This design was run with modified .lib files in place of the original ASAP7 PDK's. Gate delays, capacitances and power were changed (see the excerpt below), so these are not the results of the original ASAP7. The PDK's .lef, .gds and wire RC files are unchanged.

--- config.mk ---
export PLATFORM = asap7
export DESIGN_NAME = seq_multiplier
export DESIGN_NICKNAME = d
export VERILOG_FILES = /design/src/rtl/mul_pkg.sv /design/src/rtl/mul_step.sv /design/src/rtl/seq_multiplier.sv
export SDC_FILE = /design/constraint.sdc
export NUM_CORES = 1
export LEC_CHECK = 0
export ABC_AREA = 1
export BUFFER_PORTS_ARGS = -buffer_cell BUFx2_ASAP7_75t_R
export CORE_ASPECT_RATIO = 0.9
export CORE_UTILIZATION = 55
export CORNER = WC
export DETAILED_ROUTE_END_ITERATION = 10
export PLACE_DENSITY_LB_ADDON = 0.05
export SLEW_MARGIN = 40
export SYNTH_ARGS = -nofsm -noshare
export SYNTH_HDL_FRONTEND = slang
export SYNTH_HIERARCHICAL = 1
export SYNTH_MINIMUM_KEEP_SIZE = 0
export SYNTH_SLANG_ARGS = --single-unit
export WC_NLDM_LIB_FILES = /design/modified/asap7sc7p5t_AO_RVT_SS_nldm_211120.lib /design/modified/asap7sc7p5t_INVBUF_RVT_SS_nldm_220122.lib /design/modified/asap7sc7p5t_OA_RVT_SS_nldm_211120.lib /design/modified/asap7sc7p5t_SIMPLE_RVT_SS_nldm_211120.lib /design/modified/asap7sc7p5t_SEQ_RVT_SS_nldm_220123.lib
--- constraint.sdc ---
# times in ps, capacitances in fF
create_clock -name clk -period 880 [get_ports clk]
set_clock_uncertainty 15 [all_clocks]
set_input_delay 44 -clock clk [delete_from_list [all_inputs] [get_ports clk]]
set_output_delay 44 -clock clk [all_outputs]
set_load 3 [all_outputs]
--- src/rtl/mul_pkg.sv ---
// ---------------------------------------------------------------------------
// mul_pkg
//
// Shared definitions for the sequential shift-and-add multiplier.
//
// Contents:
//   mul_state_t   - control state of the multiplier (IDLE, BUSY, DONE)
//   MAG_MAX_WIDTH - widest operand the magnitude helper can handle
//   twos_mag()    - magnitude of a two's-complement value of a given width,
//                   or the raw value when the operation is unsigned
//   cfg_ok()      - legality check for the WIDTH / BITS_PER_CYCLE pair,
//                   used by the top to raise an elaboration error
// ---------------------------------------------------------------------------
package mul_pkg;

  // Control states of the multiplier.
  typedef enum logic [1:0] {
    IDLE = 2'd0,
    BUSY = 2'd1,
    DONE = 2'd2
  } mul_state_t;

  // Operands are zero-extended to this width before the magnitude helper
  // runs, so one function serves every legal WIDTH.
  localparam int MAG_MAX_WIDTH = 128;

  // Returns |value| for a signed operand of 'width' bits, or the raw value
  // for an unsigned one. Only the low 'width' bits of the result are
  // meaningful; the rest are zero. The most negative number maps to
  // 2^(width-1), which still fits in 'width' unsigned bits.
  function automatic logic [MAG_MAX_WIDTH-1:0] twos_mag(
    input logic [MAG_MAX_WIDTH-1:0] value,
    input int                       width,
    input logic                     is_signed
  );
    logic [MAG_MAX_WIDTH-1:0] mask;
    logic [MAG_MAX_WIDTH-1:0] neg;
    logic                     top_bit;
    mask    = (MAG_MAX_WIDTH'(1) << width) - MAG_MAX_WIDTH'(1);
    top_bit = |(value & (MAG_MAX_WIDTH'(1) << (width - 1)));
    neg     = (~value + MAG_MAX_WIDTH'(1)) & mask;
    if (is_signed && top_bit) begin
      return neg;
    end
    return value & mask;
  endfunction

  // A configuration is legal when the operand is at least two bits wide,
  // fits the magnitude helper, and splits into whole steps.
  function automatic bit cfg_ok(input int width, input int bpc);
    return (width >= 2) && (width <= MAG_MAX_WIDTH) &&
           (bpc >= 1) && (bpc <= width) && ((width % bpc) == 0);
  endfunction

endpackage

--- src/rtl/mul_step.sv ---
// ---------------------------------------------------------------------------
// mul_step
//
// One iteration of the shift-and-add multiplier (purely combinational).
// Forms the partial product of BITS_PER_CYCLE multiplier bits with the
// multiplicand, shifts it into place for the current step and adds it to
// the running accumulator.
//
// Ports:
//   acc_i    in  2*WIDTH         running accumulator
//   mcand_i  in  WIDTH           multiplicand magnitude
//   bits_i   in  BITS_PER_CYCLE  multiplier bits retired this step
//   count_i  in  CNT_W           step index (0 .. N-1)
//   acc_o    out 2*WIDTH         accumulator after this step
// ---------------------------------------------------------------------------
module mul_step
  import mul_pkg::*;
#(
  parameter int WIDTH          = 32,
  parameter int BITS_PER_CYCLE = 1,
  parameter int CNT_W          = 5
) (
  input  logic [2*WIDTH-1:0]        acc_i,
  input  logic [WIDTH-1:0]          mcand_i,
  input  logic [BITS_PER_CYCLE-1:0] bits_i,
  input  logic [CNT_W-1:0]          count_i,
  output logic [2*WIDTH-1:0]        acc_o
);

  localparam int ACC_W = 2 * WIDTH;
  localparam int SH_W  = $clog2(ACC_W) + 1;

  logic [ACC_W-1:0] partial;
  logic [ACC_W-1:0] shifted;
  logic [SH_W-1:0]  shamt;

  // Shift-and-add over the retired bits, then align the partial product
  // to the bit position of this step. The full product of two WIDTH-bit
  // magnitudes fits in 2*WIDTH bits, so the sum never carries out.
  always_comb begin
    partial = '0;
    for (int k = 0; k < BITS_PER_CYCLE; k++) begin
      if (bits_i[k]) begin
        partial = partial + (ACC_W'(mcand_i) << k);
      end
    end
    shamt   = SH_W'(count_i) * SH_W'(BITS_PER_CYCLE);
    shifted = partial << shamt;
    acc_o   = acc_i + shifted;
  end

endmodule

--- src/rtl/seq_multiplier.sv ---
// ---------------------------------------------------------------------------
// seq_multiplier
//
// Iterative shift-and-add multiplier with valid/ready handshakes on both
// sides. Operands are converted to magnitudes on accept, multiplied over
// N = WIDTH/BITS_PER_CYCLE busy cycles, and the sign is applied to the
// 2*WIDTH result on the last step. The product is held in DONE until the
// consumer takes it.
//
// Ports:
//   clk        in  1        clock, rising edge
//   rst        in  1        synchronous active-high reset
//   in_valid   in  1        operands and mode are valid
//   in_ready   out 1        unit can accept an operation (IDLE)
//   a          in  WIDTH    multiplicand
//   b          in  WIDTH    multiplier
//   is_signed  in  1        1: two's-complement operation, 0: unsigned
//   out_valid  out 1        product is valid (DONE)
//   out_ready  in  1        consumer accepts the product
//   product    out 2*WIDTH  full product
//   busy       out 1        an operation is in flight (BUSY)
// ---------------------------------------------------------------------------
module seq_multiplier
  import mul_pkg::*;
#(
  parameter int WIDTH          = 32,
  parameter int BITS_PER_CYCLE = 1
) (
  input  logic                 clk,
  input  logic                 rst,
  input  logic                 in_valid,
  output logic                 in_ready,
  input  logic [WIDTH-1:0]     a,
  input  logic [WIDTH-1:0]     b,
  input  logic                 is_signed,
  output logic                 out_valid,
  input  logic                 out_ready,
  output logic [2*WIDTH-1:0]   product,
  output logic                 busy
);

  localparam int STEPS = WIDTH / BITS_PER_CYCLE;
  localparam int CNT_W = (STEPS > 1) ? $clog2(STEPS) : 1;
  localparam logic [CNT_W-1:0] LAST_STEP = CNT_W'(STEPS - 1);
  localparam bit CFG_OK = cfg_ok(WIDTH, BITS_PER_CYCLE);

  // Illegal parameter combinations stop elaboration.
  if (!CFG_OK) begin : g_cfg_check
    $error("seq_multiplier: WIDTH must be >= 2 and divisible by BITS_PER_CYCLE");
  end

  mul_state_t           state_q, state_d;
  logic [WIDTH-1:0]     mcand_q, mcand_d;
  logic [WIDTH-1:0]     mult_q, mult_d;
  logic                 sign_q, sign_d;
  logic [2*WIDTH-1:0]   acc_q, acc_d;
  logic [CNT_W-1:0]     count_q, count_d;
  logic [2*WIDTH-1:0]   product_q, product_d;
  logic [2*WIDTH-1:0]   step_acc;

  // One shift-and-add iteration on the current registers.
  mul_step #(
    .WIDTH          (WIDTH),
    .BITS_PER_CYCLE (BITS_PER_CYCLE),
    .CNT_W          (CNT_W)
  ) u_step (
    .acc_i   (acc_q),
    .mcand_i (mcand_q),
    .bits_i  (mult_q[BITS_PER_CYCLE-1:0]),
    .count_i (count_q),
    .acc_o   (step_acc)
  );

  // State and datapath registers; reset clears everything, discarding any
  // operation in flight and any product waiting to be drained.
  always_ff @(posedge clk) begin
    if (rst) begin
      state_q   <= IDLE;
      mcand_q   <= '0;
      mult_q    <= '0;
      sign_q    <= 1'b0;
      acc_q     <= '0;
      count_q   <= '0;
      product_q <= '0;
    end else begin
      state_q   <= state_d;
      mcand_q   <= mcand_d;
      mult_q    <= mult_d;
      sign_q    <= sign_d;
      acc_q     <= acc_d;
      count_q   <= count_d;
      product_q <= product_d;
    end
  end

  // Next-state and datapath control. Operands presented outside IDLE are
  // ignored because only the IDLE branch looks at in_valid.
  always_comb begin
    state_d   = state_q;
    mcand_d   = mcand_q;
    mult_d    = mult_q;
    sign_d    = sign_q;
    acc_d     = acc_q;
    count_d   = count_q;
    product_d = product_q;

    case (state_q)
      IDLE: begin
        if (in_valid) begin
          mcand_d = WIDTH'(twos_mag(MAG_MAX_WIDTH'(a), WIDTH, is_signed));
          mult_d  = WIDTH'(twos_mag(MAG_MAX_WIDTH'(b), WIDTH, is_signed));
          sign_d  = is_signed & (a[WIDTH-1] ^ b[WIDTH-1]);
          acc_d   = '0;
          count_d = '0;
          state_d = BUSY;
        end
      end

      BUSY: begin
        acc_d   = step_acc;
        mult_d  = mult_q >> BITS_PER_CYCLE;
        count_d = count_q + CNT_W'(1);
        // Last step: apply the sign to the finished magnitude. Negating
        // zero yields zero, so a zero product never comes out as -0.
        if (count_q == LAST_STEP) begin
          product_d = sign_q ? (~step_acc + 1'b1) : step_acc;
          state_d   = DONE;
        end
      end

      DONE: begin
        if (out_ready) begin
          state_d = IDLE;
        end
      end

      default: begin
        state_d = IDLE;
      end
    endcase
  end

  assign in_ready  = (state_q == IDLE);
  assign busy      = (state_q == BUSY);
  assign out_valid = (state_q == DONE);
  assign product   = product_q;

endmodule

--- asap7_excerpts/config.mk ---
# Excerpt of asap7/config.mk
# A value set with ?= is a default, which the design's own settings replace.
export DONT_USE_CELLS          = *x1p*_ASAP7* *xp*_ASAP7*
export DONT_USE_CELLS          += SDF* ICG*
export IO_PLACER_H             ?= M4
export IO_PLACER_V             ?= M5
export PLACE_DENSITY ?= 0.60
export MIN_ROUTING_LAYER       ?= M2
export MIN_CLK_ROUTING_LAYER   ?= M4
export MAX_ROUTING_LAYER       ?= M7
--- asap7_excerpts/tech.lef ---
# Excerpt of asap7/lef/asap7_tech_1x_201209.lef
LAYER M1
  TYPE ROUTING ;
  DIRECTION VERTICAL ;
  PITCH 0.036 ;
  WIDTH 0.018 ;
END M1
LAYER M2
  TYPE ROUTING ;
  DIRECTION HORIZONTAL ;
  WIDTH 0.018 ;
  PITCH 0.045 0.036 ;
END M2
LAYER M3
  TYPE ROUTING ;
  DIRECTION VERTICAL ;
  PITCH 0.036 ;
  WIDTH 0.018 ;
END M3
LAYER M4
  TYPE ROUTING ;
  DIRECTION HORIZONTAL ;
  PITCH 0.048 ;
  WIDTH 0.024 ;
END M4
LAYER M5
  TYPE ROUTING ;
  DIRECTION VERTICAL ;
  PITCH 0.048 ;
  WIDTH 0.024 ;
END M5
LAYER M6
  TYPE ROUTING ;
  DIRECTION HORIZONTAL ;
  PITCH 0.064 ;
  WIDTH 0.032 ;
END M6
LAYER M7
  TYPE ROUTING ;
  DIRECTION VERTICAL ;
  PITCH 0.064 ;
  WIDTH 0.032 ;
  TYPE ROUTING ;
  DIRECTION VERTICAL ;
END M7
# Excerpt of asap7/lef/asap7sc7p5t_28_R_1x_220121a.lef
SITE asap7sc7p5t
  CLASS CORE ;
  SIZE 0.054 BY 0.270 ;
END asap7sc7p5t
--- asap7_excerpts/setRC.tcl ---
# Excerpt of asap7/setRC.tcl
# kohm/um and fF/um, for estimates until the routed wires are extracted.
set_layer_rc -layer M2 -resistance 4.62311E-02 -capacitance 1.84542E-01
set_layer_rc -layer M3 -resistance 3.63251E-02 -capacitance 1.53955E-01
set_layer_rc -layer M4 -resistance 2.03083E-02 -capacitance 1.89434E-01
set_layer_rc -layer M5 -resistance 1.93005E-02 -capacitance 1.71593E-01
set_layer_rc -layer M6 -resistance 1.18619E-02 -capacitance 1.76146E-01
set_layer_rc -layer M7 -resistance 1.25311E-02 -capacitance 1.47030E-01
set_wire_rc -signal -resistance 3.23151E-02 -capacitance 1.73323E-01
set_wire_rc -clock -resistance 5.13971E-02 -capacitance 1.44549E-01
--- asap7_excerpts/modified/cells.lib ---
/* Modified .lib (not the original ASAP7 values) */
/* Excerpt of the modified library that the flow read. Cells: for some kinds of gate, the type with
   the most total area after synthesis of the first run. It also covers part of the worst setup path
   after layout of the first run. Some of that path's arcs have their delay table, with only the
   index points near the path's slews and loads. Where several tables fit an arc's edges, the
   slowest sets its delay; tables that set no delay on this path are left out. Further tables are
   examples, with their first few index points only. Units and nominal conditions, the same in each
   file, are given once. Everything else is left out. */
/* /design/modified/asap7sc7p5t_AO_RVT_SS_nldm_211120.lib (modified) */
library (asap7sc7p5t_AO_RVT_SS_nldm_211120) {
  delay_model : table_lookup;
  capacitive_load_unit (1,ff);
  leakage_power_unit : "1pW";
  time_unit : "1ps";
  voltage_unit : "1V";
  nom_voltage : 0.63;
  lu_table_template (delay_template_7x7_x1) {
    variable_1 : input_net_transition;
    variable_2 : total_output_net_capacitance;
  }
  power_lut_template (power_template_7x7_x1) {
    variable_1 : input_transition_time;
    variable_2 : total_output_net_capacitance;
  }
  cell (AOI21x1_ASAP7_75t_R) {
    area : 0.11664;
    leakage_power () {
      value : 3979.29;
    }
    pin (Y) {
      direction : output;
      function : "(!A1 * !B) + (!A2 * !B)";
      timing () {
        related_pin : "A2";
        timing_sense : negative_unate;
        timing_type : combinational;
        cell_rise (delay_template_7x7_x1) {
          index_1 ("5, 10, 20");
          index_2 ("0.72, 1.44");
          values ( \
            "10.535, 13.8063", \
            "11.5405, 14.8229", \
            "13.3637, 16.6452" \
          );
        }
      }
      internal_power () {
        related_pin : "B";
        when : "(!A1 * !A2)";
        rise_power (power_template_7x7_x1) {
          index_1 ("5, 10");
          index_2 ("0.36, 0.72");
          values ( \
            "0.238776, 0.2417", \
            "0.234661, 0.236211" \
          );
        }
      }
    }
    pin (A1) {
      direction : input;
      capacitance : 1.28681;
    }
    pin (A2) {
      direction : input;
      capacitance : 1.10669;
    }
    pin (B) {
      direction : input;
      capacitance : 1.33294;
    }
  }
}
/* /design/modified/asap7sc7p5t_INVBUF_RVT_SS_nldm_220122.lib (modified) */
library (asap7sc7p5t_INVBUF_RVT_SS_nldm_211120) {
  lu_table_template (delay_template_7x7_x1) {
    variable_1 : input_net_transition;
    variable_2 : total_output_net_capacitance;
  }
  cell (BUFx2_ASAP7_75t_R) {
    area : 0.0729;
    leakage_power () {
      value : 4299.85;
    }
    pin (Y) {
      direction : output;
      function : "A";
    }
    pin (A) {
      direction : input;
      capacitance : 0.6078;
    }
  }
  cell (BUFx6f_ASAP7_75t_R) {
    area : 0.1458;
    pin (Y) {
      direction : output;
      function : "A";
      timing () {
        related_pin : "A";
        timing_sense : positive_unate;
        timing_type : combinational;
        cell_rise (delay_template_7x7_x1) {
          index_1 ("40, 80, 160");
          index_2 ("46.08, 92.16");
          values ( \
            "59.0073, 95.273", \
            "66.0707, 102.292", \
            "76.0025, 112.196" \
          );
        }
      }
    }
    pin (A) {
      direction : input;
      capacitance : 1.34309;
    }
  }
  cell (INVx1_ASAP7_75t_R) {
    area : 0.04374;
    leakage_power () {
      value : 1230.45;
    }
    pin (Y) {
      direction : output;
      function : "!A";
      timing () {
        related_pin : "A";
        timing_sense : negative_unate;
        timing_type : combinational;
        cell_fall (delay_template_7x7_x1) {
          index_1 ("20, 40, 80");
          index_2 ("0.72, 1.44, 2.88, 5.76");
          values ( \
            "10.9235, 14.1558, 19.8921, 31.3398", \
            "14.7296, 19.2975, 26.1778, 37.6155", \
            "19.8642, 26.449, 36.1028, 50.3021" \
          );
        }
      }
    }
    pin (A) {
      direction : input;
      capacitance : 0.578766;
    }
  }
}
/* /design/modified/asap7sc7p5t_OA_RVT_SS_nldm_211120.lib (modified) */
library (asap7sc7p5t_OA_RVT_SS_nldm_211120) {
  lu_table_template (delay_template_7x7_x1) {
    variable_1 : input_net_transition;
    variable_2 : total_output_net_capacitance;
  }
  cell (OAI21x1_ASAP7_75t_R) {
    area : 0.11664;
    leakage_power () {
      value : 3264.75;
    }
    pin (Y) {
      direction : output;
      function : "(!A1 * !A2) + (!B)";
      timing () {
        related_pin : "A2";
        timing_sense : negative_unate;
        timing_type : combinational;
        cell_fall (delay_template_7x7_x1) {
          index_1 ("10, 20, 40, 80, 160");
          index_2 ("0.72, 1.44, 2.88, 5.76, 11.52");
          values ( \
            "11.6164, 14.6242, 20.5575, 32.4018, 55.9885", \
            "14.0253, 17.155, 23.0602, 34.9312, 58.5581", \
            "17.7524, 21.3654, 28.0001, 40.0005, 63.4852", \
            "23.1563, 27.8618, 35.8662, 49.5352, 73.6936", \
            "30.344, 36.7797, 47.4437, 64.6236, 92.5057" \
          );
        }
      }
    }
    pin (A1) {
      direction : input;
      capacitance : 1.01796;
    }
    pin (A2) {
      direction : input;
      capacitance : 0.865623;
    }
    pin (B) {
      direction : input;
      capacitance : 1.15588;
    }
  }
}
/* /design/modified/asap7sc7p5t_SIMPLE_RVT_SS_nldm_211120.lib (modified) */
library (asap7sc7p5t_SIMPLE_RVT_SS_nldm_211120) {
  lu_table_template (delay_template_7x7_x1) {
    variable_1 : input_net_transition;
    variable_2 : total_output_net_capacitance;
  }
  power_lut_template (power_template_7x7_x1) {
    variable_1 : input_transition_time;
    variable_2 : total_output_net_capacitance;
  }
  cell (AND2x2_ASAP7_75t_R) {
    area : 0.08748;
    leakage_power () {
      value : 4426.58;
    }
    pin (Y) {
      direction : output;
      function : "(A * B)";
      timing () {
        related_pin : "A";
        timing_sense : positive_unate;
        timing_type : combinational;
        cell_rise (delay_template_7x7_x1) {
          index_1 ("5, 10");
          index_2 ("1.44, 2.88");
          values ( \
            "28.0483, 33.6723", \
            "29.4617, 35.0829" \
          );
        }
      }
    }
    pin (A) {
      direction : input;
      capacitance : 0.492246;
    }
    pin (B) {
      direction : input;
      capacitance : 0.539427;
    }
  }
  cell (MAJx2_ASAP7_75t_R) {
    area : 0.13122;
    leakage_power () {
      value : 6000.15;
    }
    pin (Y) {
      direction : output;
      function : "(A * B) + (A * C) + (B * C)";
      timing () {
        related_pin : "A";
        timing_sense : positive_unate;
        timing_type : combinational;
        cell_rise (delay_template_7x7_x1) {
          index_1 ("5, 10");
          index_2 ("1.44, 2.88");
          values ( \
            "21.2457, 25.1917", \
            "22.2677, 26.2027" \
          );
        }
      }
    }
    pin (A) {
      direction : input;
      capacitance : 0.533645;
    }
    pin (B) {
      direction : input;
      capacitance : 1.00438;
    }
    pin (C) {
      direction : input;
      capacitance : 0.847316;
    }
  }
  cell (NAND2x1_ASAP7_75t_R) {
    area : 0.08748;
    leakage_power () {
      value : 1458.46;
    }
    pin (Y) {
      direction : output;
      function : "(!A) + (!B)";
      timing () {
        related_pin : "A";
        timing_sense : negative_unate;
        timing_type : combinational;
        cell_fall (delay_template_7x7_x1) {
          index_1 ("80, 160, 320");
          index_2 ("1.44, 2.88");
          values ( \
            "19.8347, 26", \
            "25.2799, 33.6135", \
            "31.051, 43.0122" \
          );
        }
      }
      internal_power () {
        related_pin : "B";
        rise_power (power_template_7x7_x1) {
          index_1 ("5, 10");
          index_2 ("0.72, 1.44");
          values ( \
            "0.145544, 0.150096", \
            "0.139566, 0.145267" \
          );
        }
      }
    }
    pin (A) {
      direction : input;
      capacitance : 0.887903;
    }
    pin (B) {
      direction : input;
      capacitance : 0.887466;
    }
  }
  cell (NOR2x1_ASAP7_75t_R) {
    area : 0.08748;
    leakage_power () {
      value : 1731.24;
    }
    pin (Y) {
      direction : output;
      function : "(!A * !B)";
      timing () {
        related_pin : "B";
        timing_sense : negative_unate;
        timing_type : combinational;
        cell_fall (delay_template_7x7_x1) {
          index_1 ("5, 10, 20");
          index_2 ("1.44, 2.88, 5.76");
          values ( \
            "11.4163, 17.1982, 28.6969", \
            "12.7868, 18.6517, 30.1366", \
            "15.8104, 21.6548, 33.2187" \
          );
        }
      }
    }
    pin (A) {
      direction : input;
      capacitance : 0.940205;
    }
    pin (B) {
      direction : input;
      capacitance : 0.955654;
    }
  }
  cell (OR2x2_ASAP7_75t_R) {
    area : 0.08748;
    leakage_power () {
      value : 4743.4;
    }
    pin (Y) {
      direction : output;
      function : "(A) + (B)";
      timing () {
        related_pin : "A";
        timing_sense : positive_unate;
        timing_type : combinational;
        cell_rise (delay_template_7x7_x1) {
          index_1 ("5, 10, 20");
          index_2 ("1.44, 2.88, 5.76");
          values ( \
            "24.3843, 29.3443, 38.3215", \
            "26.1446, 31.0999, 40.1053", \
            "29.4798, 34.4224, 43.4062" \
          );
        }
      }
    }
    pin (A) {
      direction : input;
      capacitance : 0.567641;
    }
    pin (B) {
      direction : input;
      capacitance : 0.584185;
    }
  }
  cell (XOR2x2_ASAP7_75t_R) {
    area : 0.16038;
    leakage_power () {
      value : 9018.79;
    }
    pin (Y) {
      direction : output;
      function : "(A * !B) + (!A * B)";
      timing () {
        related_pin : "A";
        timing_sense : negative_unate;
        timing_type : combinational;
        when : "B";
        cell_rise (delay_template_7x7_x1) {
          index_1 ("10, 20, 40");
          index_2 ("1.44, 2.88, 5.76");
          values ( \
            "28.0368, 31.4227, 37.3139", \
            "29.932, 33.3486, 39.2405", \
            "33.4302, 36.8426, 42.7328" \
          );
        }
      }
    }
    pin (A) {
      direction : input;
      capacitance : 1.05907;
    }
    pin (B) {
      direction : input;
      capacitance : 1.12644;
    }
  }
}
/* /design/modified/asap7sc7p5t_SEQ_RVT_SS_nldm_220123.lib (modified) */
library (asap7sc7p5t_SEQ_RVT_SS_nldm_220123) {
  lu_table_template (delay_template_7x7) {
    variable_1 : input_net_transition;
    variable_2 : total_output_net_capacitance;
  }
  power_lut_template (passive_power_template_7x1) {
    variable_1 : input_transition_time;
  }
  cell (DFFHQNx1_ASAP7_75t_R) {
    area : 0.2916;
    leakage_power () {
      value : 4439.02;
    }
    pin (QN) {
      direction : output;
      function : "IQN";
      timing () {
        related_pin : "CLK";
        timing_sense : non_unate;
        timing_type : rising_edge;
        cell_fall (delay_template_7x7) {
          index_1 ("10, 20");
          index_2 ("2.88, 5.76");
          values ( \
            "57.1337, 68.9415", \
            "59.3714, 71.1841" \
          );
        }
      }
    }
    pin (CLK) {
      direction : input;
      capacitance : 0.585096;
      internal_power () {
        when : "(!D * !QN)";
        fall_power (passive_power_template_7x1) {
          index_1 ("5, 10");
          values ( \
            "0.437763, 0.435723" \
          );
        }
      }
    }
    pin (D) {
      direction : input;
      capacitance : 0.687391;
    }
    ff (IQN,IQNN) {
      clocked_on : "CLK";
      next_state : "!D";
    }
  }
}
The following results are with the modified .lib, not the original.
======== Use of the excerpt's cells after synthesis of the first run ========
instances and area
  library cell                   number  area of all instances (sq um)
  DFFHQNx1                       200     58.320
  NAND2x1                        547     47.852
  AOI21x1                        287     33.476
  XOR2x2                         193     30.953
  NOR2x1                         334     29.218
  INVx1                          387     16.927
  OAI21x1                        98      11.431
  AND2x2                         78      6.823
  BUFx2                          86      6.269
  BUFx6f                         12      1.750
  OR2x2                          13      1.137
  MAJx2                          4       0.525
  types not in the excerpt (31)  1131    162.757
  all cells                      3370    407.438

======== Cell delays on the worst setup path of the routed design of the first run ========
Extracted parasitics: loads include the wires, and delays are computed at the effective capacitance, not at the whole load.
launch
  path kind ............................... flip-flop to flip-flop
  clock arrival at the launching flip-flop .. 103.0 ps
arcs
  library cell   timing arc  edge in and out  input wire delay (ps)  input slew (ps)  fanout  load capacitance (fF)  cell delay (ps)  output arrival (ps)
  DFFHQNx1       CLK -> QN   rise -> fall     0.0                    19.5             3       4.20                   64.5             167.5
  INVx3          A -> Y      fall -> rise     0.3                    43.4             8       14.75                  41.2             209.0
  BUFx6f         A -> Y      rise -> rise     1.2                    65.5             40      64.20                  68.5             278.7
  NAND2x1        A -> Y      rise -> fall     13.1                   134.7            2       2.38                   28.4             320.3
  NAND3x1        B -> Y      fall -> rise     0.2                    31.3             3       3.37                   30.7             351.2
  AOI21x1        A2 -> Y     rise -> fall     0.1                    57.6             2       1.97                   20.1             371.4
  NAND2x1        B -> Y      fall -> rise     0.2                    39.1             2       1.83                   21.9             393.4
  INVx1          A -> Y      rise -> fall     0.1                    40.8             2       3.30                   27.6             421.1
  NAND3x1        A -> Y      fall -> rise     0.9                    34.5             3       2.78                   26.5             448.5
  INVx1          A -> Y      rise -> fall     0.1                    46.6             1       1.43                   20.4             468.9
  AOI21x1        B -> Y      fall -> rise     0.1                    21.2             2       1.77                   18.9             488.0
  INVx1          A -> Y      rise -> fall     0.2                    26.2             1       1.22                   14.5             502.7
  (+4 left out)  n/a         n/a              n/a                    n/a              n/a     n/a                    n/a              n/a
  AO21x2         A1 -> Y     fall -> fall     1.3                    41.5             3       5.01                   41.9             621.8
  NAND2x1        B -> Y      fall -> rise     0.8                    26.5             1       0.97                   14.6             637.2
  OAI21x1        A2 -> Y     rise -> fall     0.1                    19.6             1       1.32                   16.5             653.8
  XOR2x2         A -> Y      fall -> rise     0.1                    20.9             4       5.39                   37.9             691.8
  NOR2x1         A -> Y      rise -> fall     1.7                    28.6             2       1.91                   21.8             715.3
  NAND2x1        A -> Y      fall -> rise     0.1                    24.2             1       1.06                   16.6             732.0
  NOR2x1         B -> Y      rise -> fall     0.1                    18.8             2       1.95                   17.4             749.5
  NAND2x1        A -> Y      fall -> rise     0.1                    25.0             3       3.73                   28.6             778.2
  OAI21x1        A2 -> Y     rise -> fall     0.7                    45.1             3       3.48                   31.3             810.3
  NAND3x1        B -> Y      fall -> rise     0.6                    61.3             1       1.37                   28.2             839.0
  XNOR2x2        B -> Y      rise -> fall     0.2                    29.7             1       1.16                   32.7             872.0
  AOI21x1        A2 -> Y     fall -> rise     0.1                    9.8              1       0.75                   11.6             883.7
at the end point
  data arrival time ....................... 883.8 ps
  required time ........................... 942.2 ps
  setup slack ............................. 58.4 ps

The following results are with the modified .lib, not the original.
==> run summary, run 1 <==
Count of pins over their slew limit: 0
Reg clk slew, reported paths: 20 ps
Post-DP Area: 414 um2
Synth-to-Final Area Change: 6.52%
# clock sinks: 200
Part of the power in registers: 0.283
Number of vias per cell: 7.50
Pin count of the biggest net entering global routing: 68
FF/Latch Area: 58.3 um2
Floorplan core area: 734 um2
Num rows: 95
Port bufs: 135
Logic pwr share: 0.393
H-tree levels: 4
Final count of negative-setup-slack endpoints: 0
Final Instance Count excl. Fillers: 3799
Avg WL per Cell: 2.53 um
CTS tree: done
Critical Path End Type: flop
HPWL Detailed: 8.03 mm
Worst slew pin tran: 205 ps
Fillcell total: 4013
Synthesized area: 407 um2
Tcrit/Tclk final: 0.934
Vias: 28500
Register bit total from synthesis: 200
Clk pwr share: 0.324
CTS Buffer Depth: 2
GRT Util Overall: 0.136
CTS Root Cell: BUFx8
Number of CTS-inserted buffers: 17
Mapped Nets: 3439
Max Cap Viol: 0
Overflow after GRT: 0
Final hold violations: 0
Chip height: 27.8 um
Share of layout cells above drive strength 1: 0.316
Leak: 9.72 uW
Top-count cell post-synth: NAND2x1
Synth top area share: 0.143
Io pins: 136
Multi-input logic area: 314 um2
Switching power: 311 uW
First-pass GRT wire length: 14.6 mm
DRC Markers: 0
Die Wd: 30.7 um
RePlAce Congestion: 0.626
Iteration-0 DRC Markers: 429
Unrepaired setup endpoints after global routing: false
Placed cells: 3631
Cell Pwr Density: 1810 nW/um2
Arrival time worst endpoint: 884 ps
IR Drop Worst-Case VDD: 0.00188 V
Register area share after synthesis: 0.143
Tmin final: 822 ps
Post-CTS Setup Bufs: 0
Worst slew margin: 0.358
Top FF cell, synth: DFFHQNx1
DRT Pass-1 Iters: 4
Initial Util: 0.555
WL final: 9.60 mm
Critical path peak fanout: 40
P_int: 466 uW
Crit Path Category: reg -> reg
Net switching share of the total power: 0.395
Warnings from Yosys: 33
Synth area leaders: DFFHQNx1 14%, NAND2x1 12%, NAND3x1 12%
Post-Syn Area per Cell: 0.121 um2
Outcome: complete, no violations
Die ar.: 854 um2
Antenna Nets Post-Route: 0
Startpoint Class: flop
Async SR Flop Fraction: 0
Commonest cells in the netlist: 547 x NAND2x1, 387 x INVx1, 334 x NOR2x1
Area leader, netlist: DFFHQNx1
Worst hold-check path type: in -> reg
Diode count: 0
F_max: 1220 MHz
Post-CTS resize count: 0
Worst reg-to-reg path cell count: 27
Worst EP required: 942 ps
Worst-Skew Late Latency: 106 ps
Setup TNS: 0 ps
Cell variety after synth: 43
Number of global-route vias before repair: 25900
Finished Cell Area: 434 um2
Cells after Synth: 3370
Net total in the final layout: 3617
Hold Crit Depth: 5
-- path summary, 6_finish.rpt --
kind	start	to	slack, ps
worst max-delay path	count_q[0]	product[57]	58
worst min-delay path	b[3]	mult_q[3]	0.1
worst max register to register	count_q[0]	product[57]	58
worst min register to register	product[3]	product[3]	35
-- area by class of cell --
class | instances | area share
multi-input cells | 2597 | 0.724
clock inverters | 15 | 0.00843
flip-flops and latches | 200 | 0.134
clock buffers | 17 | 0.0122
inverters | 421 | 0.0449
repair buffers | 311 | 0.0605
well taps | 238 | 0.0160
-- power by group through the flow --
stage | Combinational (uW) | Clock [uW] | Sequential (uW)
final | 309 | 255 | 223
after global routing | 322 | 264 | 223
after CTS | 305 | 257 | 223
after detailed placement | 297 | 0 | 229
after global placement | 292 | 0 | 229
after floorplan | 267 | 0 | 228
-- stage by stage --
stage | total power (uW) | utilization | hold slack [ps] | setup slack, ps
CTS | 785 | 0.586 | 0.0593 | 78.8
floorplan | 495 | - | 33.1 | 198
global placement | 521 | 0.561 | 34.9 | 88.0
global route | 809 | 0.591 | 0.255 | 30.1
detailed placement | 526 | 0.563 | 34.9 | 79.7
finish | 787 | 0.591 | 0.123 | 58.4
-- worst max-delay path: stages (launching register included) --
cell      delay [ps]
DFFHQNx1          64
INVx3             41
BUFx6f            69
NAND2x1           28
NAND3x1           31
AOI21x1           20
NAND2x1           22
INVx1             28
NAND3x1           26
INVx1             20
AOI21x1           19
INVx1             15
NOR2x1            16
AOI21x1           20
NAND2x1           16
NAND2x1           23
AO21x2            42
NAND2x1           15
OAI21x1           16
XOR2x2            38
NOR2x1            22
NAND2x1           17
NOR2x1            17
NAND2x1           29
OAI21x1           31
NAND3x1           28
XNOR2x2           33
AOI21x1           12
-- layout by cell type, fill, tap and decap left out, types with 3 or more instances in the layout --
| cell type | Yosys | routed |
|---|---|---|
| AND2x4 | 6 | 6 |
| XOR2x2 | 193 | 193 |
| XNOR2x2 | 71 | 71 |
| BUFx12f | 16 | 5 |
| OAI21x1 | 98 | 98 |
| NOR2x1 | 334 | 334 |
| NAND3x1 | 293 | 293 |
| BUFx10 | 0 | 5 |
| AO21x1 | 183 | 182 |
| OR2x2 | 13 | 13 |
| CKINVDCx10 | 0 | 3 |
| BUFx16f | 0 | 16 |
| AO32x1 | 67 | 67 |
| OA21x2 | 97 | 97 |
| AO22x1 | 11 | 11 |
| NOR3x1 | 7 | 7 |
| NAND2x1 | 547 | 547 |
| OA211x2 | 3 | 3 |
| BUFx3 | 24 | 11 |
| INVx2 | 28 | 26 |
| INVx1 | 387 | 380 |
| AND2x2 | 78 | 78 |
| BUFx5 | 0 | 3 |
| AO31x2 | 4 | 4 |
| AOI21x1 | 287 | 287 |
| INVx4 | 0 | 7 |
| NOR2x2 | 52 | 52 |
| BUFx2 | 86 | 268 |
| OR3x1 | 6 | 6 |
| AND3x1 | 11 | 11 |
| NAND3x2 | 88 | 88 |
| CKINVDCx8 | 0 | 3 |
| INVx3 | 4 | 10 |
| XNOR2x1 | 5 | 5 |
| NAND2x2 | 130 | 130 |
| DFFHQNx1 | 200 | 199 |
| MAJx2 | 4 | 4 |
| BUFx6f | 12 | 18 |
-- registers in the layout, indices dropped and copies added, names as in the netlist --
name / flops
mcand_q: 32
mult_q: 32
acc_q: 64
sign_q: 1
product: 64
count_q: 5
state_q: 2
-- logic make-up after synthesis --
logic type                 after synthesis  share of synthesized area
and+or+nand+nor                       1568                      0.461
buffers and inverters                  573                     0.0862
AOI/OAI and AO/OA                      755                      0.201
DFF                                    200                      0.143
xor gates and xnor gates               270                      0.106
adders and majority gates                4                    0.00129
-- timing repair --
action / in CTS / in global routing
setup endpoints to repair: 0 / 0
hold endpoints to repair: 64 / 17
hold buffers: 106 / 17
-- layer usage --
metal | GRT usage | wire, um | vias to the layer above | part of all wire
M1 | - | - | 11100 | -
M6 | 0 | 0 | 0 | 0
M3 | 0.300 | 5050 | 1192 | 0.53
M7 | 0 | 0 | - | 0
M5 | 0.0164 | 155 | 0 | 0.016
M4 | 0.0204 | 561 | 121 | 0.058
M2 | 0.319 | 3830 | 16000 | 0.40
(Power assumes the default switching activity.)
==> inputs of run 2 (changes only) <==
--- a/config.mk
+++ b/config.mk
@@ -11,7 +11,7 @@
 export CORE_UTILIZATION = 55
 export CORNER = WC
 export DETAILED_ROUTE_END_ITERATION = 10
-export PLACE_DENSITY_LB_ADDON = 0.05
+export PLACE_DENSITY_LB_ADDON = 0.12
 export SLEW_MARGIN = 40
 export SYNTH_ARGS = -nofsm -noshare
 export SYNTH_HDL_FRONTEND = slang
The following results are with the modified .lib, not the original.
==> run 2 against run 1 <==
Net effect: flip-flop and latch count stayed put; worst hold slack better by 3.7 ps; largest power group unchanged; die area stayed put; largest cell class unchanged; core utilization is 0.47 points higher; register-to-register slack worse by 10 ps.
==> run summary, run 2 (synthesis results as in run 1) <==
CTS Buffer Depth: 2 (unchanged)
RePlAce Congestion: 0.650 (was 0.626)
Tcrit/Tclk final: 0.945 (was 0.934)
GRT Util Overall: 0.134 (was 0.136)
Post-CTS Setup Bufs: 0 (unchanged)
Placed cells: 3642 (was 3631)
Reg clk slew, reported paths: 21 ps (was 20 ps)
Die Wd: 30.7 um (unchanged)
CTS Root Cell: BUFx8 (unchanged)
H-tree levels: 4 (unchanged)
Num rows: 95 (unchanged)
Post-DP Area: 416 um2 (was 414 um2)
Crit-path max cell delay: 71 ps (was 69 ps)
Max Cap Viol: 0 (unchanged)
Chip height: 27.8 um (unchanged)
Finished Cell Area: 437 um2 (was 434 um2)
Worst EP required: 938 ps (was 942 ps)
Port bufs: 135 (unchanged)
Final hold violations: 0 (unchanged)
Synth-to-Final Area Change: 7.36% (was 6.52%)
R2R Path Start: count_q[0] (unchanged)
Worst reg-to-reg path cell count: 25 (was 27)
DR WL M3: 4.84 mm (was 5.05 mm)
Avg WL per Cell: 2.46 um (was 2.53 um)
First-pass GRT wire length: 14.4 mm (was 14.6 mm)
Pin count of the biggest net entering global routing: 65 (was 68)
Hold Crit Depth: 6 (was 5)
Fillcell total: 3904 (was 4013)
Vias: 28800 (was 28500)
HP Start: a[25] (was b[3])
Initial Util: 0.555 (unchanged)
WHS Endpoint: mcand_q[25] (was mult_q[3])
Crit-path slowest cell: NAND2x1 (was BUFx6f)
Worst reg-to-reg setup slack: 48 ps (was 58 ps)
Final Util: 0.596 (was 0.591)
Wl on M2: 3.71 mm (was 3.83 mm)
Floorplan core area: 734 um2 (unchanged)
Worst slew pin tran: 204 ps (was 205 ps)
Antenna Nets Post-Route: 0 (unchanged)
Commonest non-fill, non-tap cell in the layout: NAND2x1 (unchanged)
Arrival time worst endpoint: 890 ps (was 884 ps)
Crit Path Category: reg -> reg (unchanged)
WL final: 9.43 mm (was 9.60 mm)
Outcome: complete, no violations (unchanged)
Iteration-0 DRC Markers: 319 (was 429)
Worst slew margin: 0.363 (was 0.358)
DRT Pass-1 Iters: 4 (unchanged)
Net total in the final layout: 3653 (was 3617)
Worst-Skew Late Latency: 114 ps (was 106 ps)
DRC Markers: 0 (unchanged)
Tmin final: 832 ps (was 822 ps)
Unrepaired setup endpoints after global routing: false (unchanged)
Final Instance Count excl. Fillers: 3835 (was 3799)
Worst hold-check path type: in -> reg (unchanged)
Commonest cells after routing, fill and taps aside: 547 x NAND2x1, 380 x INVx1, 334 x NOR2x1, 298 x BUFx2, 293 x NAND3x1 (was 547 x NAND2x1, 380 x INVx1, 334 x NOR2x1, 293 x NAND3x1, 287 x AOI21x1)
Die ar.: 854 um2 (unchanged)
Number of CTS-inserted buffers: 17 (unchanged)
IR Drop Worst-Case VDD: 0.00195 V (was 0.00188 V)
Number of global-route vias before repair: 26300 (was 25900)
F_max: 1200 MHz (was 1220 MHz)
Worst R2R End: product[62] (was product[57])
Final count of negative-setup-slack endpoints: 0 (unchanged)
Cell Pwr Density: 1810 nW/um2 (about the same)
Number of vias per cell: 7.50 (about the same)
Top cell by count, worst path: NAND2x1 (unchanged)
HPWL Detailed: 7.91 mm (was 8.03 mm)
Setup TNS: 0 ps (unchanged)
Critical path peak fanout: 46 (was 40)
Diode count: 0 (unchanged)
Overflow after GRT: 0 (unchanged)
Count of pins over their slew limit: 0 (unchanged)
Leak: 9.95 uW (was 9.72 uW)
CTS tree: done (unchanged)
Critical Path End Type: flop (unchanged)
PnR Total Power: 790 uW (was 787 uW)
Io pins: 136 (unchanged)
# clock sinks: 200 (unchanged)
Startpoint Class: flop (unchanged)
M4 wire length: 645 um (was 561 um)
Share of layout cells above drive strength 1: 0.323 (was 0.316)
-- run 2: worst max path at each step --
stage	start	endpoint	cells after the start
final	count_q[0]	product[62]	25
after global routing	count_q[0]	product[62]	25
after floorplan	count_q[0]	product[49]	27
after global placement	count_q[0]	product[49]	24
after detailed placement	count_q[0]	product[57]	27
after CTS	count_q[0]	product[41]	27
-- run 2: layout make-up --
cell class              instances  area (um2)  share of cell area
multi-input cells            2597         314               0.718
flip-flops and latches        200        58.3               0.133
repair buffers                347        29.9              0.0683
inverters                     421        19.5              0.0446
well taps                     238        6.94              0.0159
clock buffers                  19        5.54              0.0127
clock inverters                13        3.25             0.00743
-- run 2: what timing repair did --
| item | 4_1_cts | 5_1_grt |
|---|---|---|
| resized for setup | 0 | 0 |
| hold buffers | 100 | 54 |
| endpoints found under the hold margin | 63 | 52 |
-- run 2: worst max-delay path, delay by kind of cell (launching register included) --
family / cells / cell delay (ps)
flip-flops: 1 / 64
XOR/XNOR: 3 / 98
AO/OA/AOI/OAI: 3 / 60
AND/OR/NAND/NOR: 17 / 442
buffers and inverters: 2 / 65
-- run 2: stage by stage --
| stage | setup slack [ps] | hold WS (ps) |
|---|---|---|
| floorplan | 198 | 33.1 |
| global placement | 94.1 | 34.7 |
| detailed placement | 95.6 | 36.1 |
| CTS | 91.5 | 0.00352 |
| global route | 32.3 | 0.269 |
| finish | 48.0 | 3.82 |
-- run 2: metal layers --
layer	part of all wire	track usage
M5	0.023	0.0213
M7	0	0
M4	0.068	0.0236
M6	0.00011	0
M3	0.51	0.287
M2	0.39	0.313
-- run 2: power breakdown --
group | internal (uW) | total, uW | switching, uW
sequential | 218 | 223 | 4.07
combinational | 116 | 310 | 184
clock | 137 | 258 | 121
total | 471 | 790 | 309
==> inputs of run 3 (changes only) <==
==> constraint.sdc (replaced) <==
# times in ps, capacitances in fF
create_clock -name clk -period 950 [get_ports clk]
set_clock_uncertainty 15 [all_clocks]
set_input_delay 47.5 -clock clk [delete_from_list [all_inputs] [get_ports clk]]
set_output_delay 47.5 -clock clk [all_outputs]
set_load 3 [all_outputs]
The following results are with the modified .lib, not the original.
==> run 3 against run 2 <==
Net effect: critical path depth is 2 lower; combinational power is 8.1% lower; global-route usage is 0.080 points lower; clock power is 10% lower.
==> run summary, run 3 (synthesis results as in run 1) <==
Setup TNS: 0 ps (unchanged)
Cell Pwr Density: 1670 nW/um2 (was 1810 nW/um2)
Synth-to-Final Area Change: 6.37% (was 7.36%)
First-pass GRT wire length: 14.3 mm (was 14.4 mm)
Post-DP Area: 416 um2 (about the same)
Antenna Nets Post-Route: 0 (unchanged)
Overflow after GRT: 0 (unchanged)
Diode count: 0 (unchanged)
CTS Root Cell: BUFx8 (unchanged)
Finished Cell Area: 433 um2 (was 437 um2)
Worst slew margin: 0.357 (was 0.363)
GRT Util Overall: 0.133 (was 0.134)
WL final: 9.29 mm (was 9.43 mm)
Die Wd: 30.7 um (unchanged)
F_max: 1210 MHz (was 1200 MHz)
Number of vias per cell: 7.50 (about the same)
Worst R2R End: product[41] (was product[62])
Tmin final: 827 ps (was 832 ps)
DRT Pass-1 Iters: 4 (unchanged)
Iteration-0 DRC Markers: 529 (was 319)
Critical path peak fanout: 46 (unchanged)
Worst slew pin tran: 206 ps (was 204 ps)
Count of pins over their slew limit: 0 (unchanged)
R2R Path Start: count_q[1] (was count_q[0])
RePlAce Congestion: 0.662 (was 0.650)
Outcome: complete, no violations (unchanged)
Worst EP required: 1025 ps (was 938 ps)
Commonest cells after routing, fill and taps aside: 547 x NAND2x1, 380 x INVx1, 334 x NOR2x1, 293 x NAND3x1, 287 x AOI21x1 (was 547 x NAND2x1, 380 x INVx1, 334 x NOR2x1, 298 x BUFx2, 293 x NAND3x1)
Pin count of the biggest net entering global routing: 50 (was 65)
Num rows: 95 (unchanged)
Initial Util: 0.555 (unchanged)
Final Util: 0.590 (was 0.596)
Die ar.: 854 um2 (unchanged)
HP Start: b[2] (was a[25])
Leak: 9.79 uW (was 9.95 uW)
Share of layout cells above drive strength 1: 0.312 (was 0.323)
Max Cap Viol: 0 (unchanged)
Worst reg-to-reg setup slack: 123 ps (was 48 ps)
Tcrit/Tclk final: 0.871 (was 0.945)
Number of global-route vias before repair: 26200 (was 26300)
Final hold violations: 0 (unchanged)
Chip height: 27.8 um (unchanged)
Reg clk slew, reported paths: 18 ps (was 21 ps)
H-tree levels: 4 (unchanged)
Port bufs: 135 (unchanged)
Commonest non-fill, non-tap cell in the layout: NAND2x1 (unchanged)
Floorplan core area: 734 um2 (unchanged)
Worst hold-check path type: in -> reg (unchanged)
Final count of negative-setup-slack endpoints: 0 (unchanged)
Net total in the final layout: 3595 (was 3653)
Worst-Skew Late Latency: 106 ps (was 114 ps)
WHS Endpoint: mult_q[2] (was mcand_q[25])
Number of CTS-inserted buffers: 17 (unchanged)
# clock sinks: 200 (unchanged)
HPWL Detailed: 7.87 mm (was 7.91 mm)
Unrepaired setup endpoints after global routing: false (unchanged)
IR Drop Worst-Case VDD: 0.00163 V (was 0.00195 V)
DRC Markers: 0 (unchanged)
Worst reg-to-reg path cell count: 23 (was 25)
Io pins: 136 (unchanged)
Arrival time worst endpoint: 902 ps (was 890 ps)
Avg WL per Cell: 2.46 um (about the same)
Startpoint Class: flop (unchanged)
CTS tree: done (unchanged)
Critical Path End Type: flop (unchanged)
Hold Crit Depth: 4 (was 6)
Crit Path Category: reg -> reg (unchanged)
CTS Buffer Depth: 2 (unchanged)
Vias: 28300 (was 28800)
-- run 3: cell types whose count changed in the layout (fill, tap and decap cells not counted), sizes merged --
| cell | before | now |
|---|---|---|
| CKINVDC | 7 | 8 |
| BUF | 366 | 307 |
-- run 3: per-stage QoR --
stage,setup slack (ps),instances,hold slack [ps],power [uW]
3_5_place_dp,132,3641,35.2,488
5_1_grt,97.6,3777,1.54,744
2_1_floorplan,268,3370,33.1,459
3_3_place_gp,137,3620,34.9,482
6_report,123,3777,4.19,723
4_1_cts,134,3769,0.0788,722
-- run 3: power breakdown --
group	total [uW]	switching (uW)	internal, uW
clock	231	109	122
combinational	285	170	106
sequential	207	3.71	202
total	723	282	431
-- run 3: area by class of cell --
class	count	area [um2]
multi-input cells	2597	314
clock inverters	14	3.25
fillers	3898	301
flip-flops and latches	200	58.3
repair buffers	289	25.9
clock buffers	18	5.42
well taps	238	6.94
inverters	421	19.6
-- run 3: metal layers --
layer | global-route usage | wire length (um) | vias up
M7 | 0 | 0 | -
M6 | 0 | 0 | 2
M5 | 0.0250 | 238 | 2
M4 | 0.0195 | 554 | 162
M3 | 0.286 | 4830 | 1242
M2 | 0.310 | 3680 | 15800
M1 | - | - | 11100
-- run 3: critical path, cell delays in order (launching register included) --
cell,delay [ps]
DFFHQNx1,69
INVx4,62
INVx8,69
NAND3x1,48
AOI21x1,31
NAND2x1,30
NAND3x1,23
NAND2x1,28
XNOR2x2,42
NAND2x2,21
NOR2x1,28
NAND2x1,21
NOR2x1,15
NAND2x1,22
NAND3x1,27
XOR2x2,41
NOR2x1,21
NAND2x1,22
NOR2x1,22
NAND2x1,29
OAI21x1,32
NAND2x1,27
XOR2x2,25
OA21x2,32
-- run 3: worst max-delay path by stage --
stage             endpoint  cells past startpoint       start  slack (ps)
2_1_floorplan  product[49]                     27  count_q[0]         268
3_3_place_gp   product[62]                     26   mult_q[0]         137
3_5_place_dp   product[62]                     26   mult_q[0]         132
4_1_cts        product[41]                     27   mult_q[0]         134
5_1_grt        product[62]                     25  count_q[0]          98
6_report       product[41]                     23  count_q[1]         123
-- run 3: repair_timing --
action	in CTS	in global routing
setup buffers	0	0
endpoints found under the setup margin	0	0
hold buffers	96	0
resized for setup	0	0
endpoints found under the hold margin	61	0
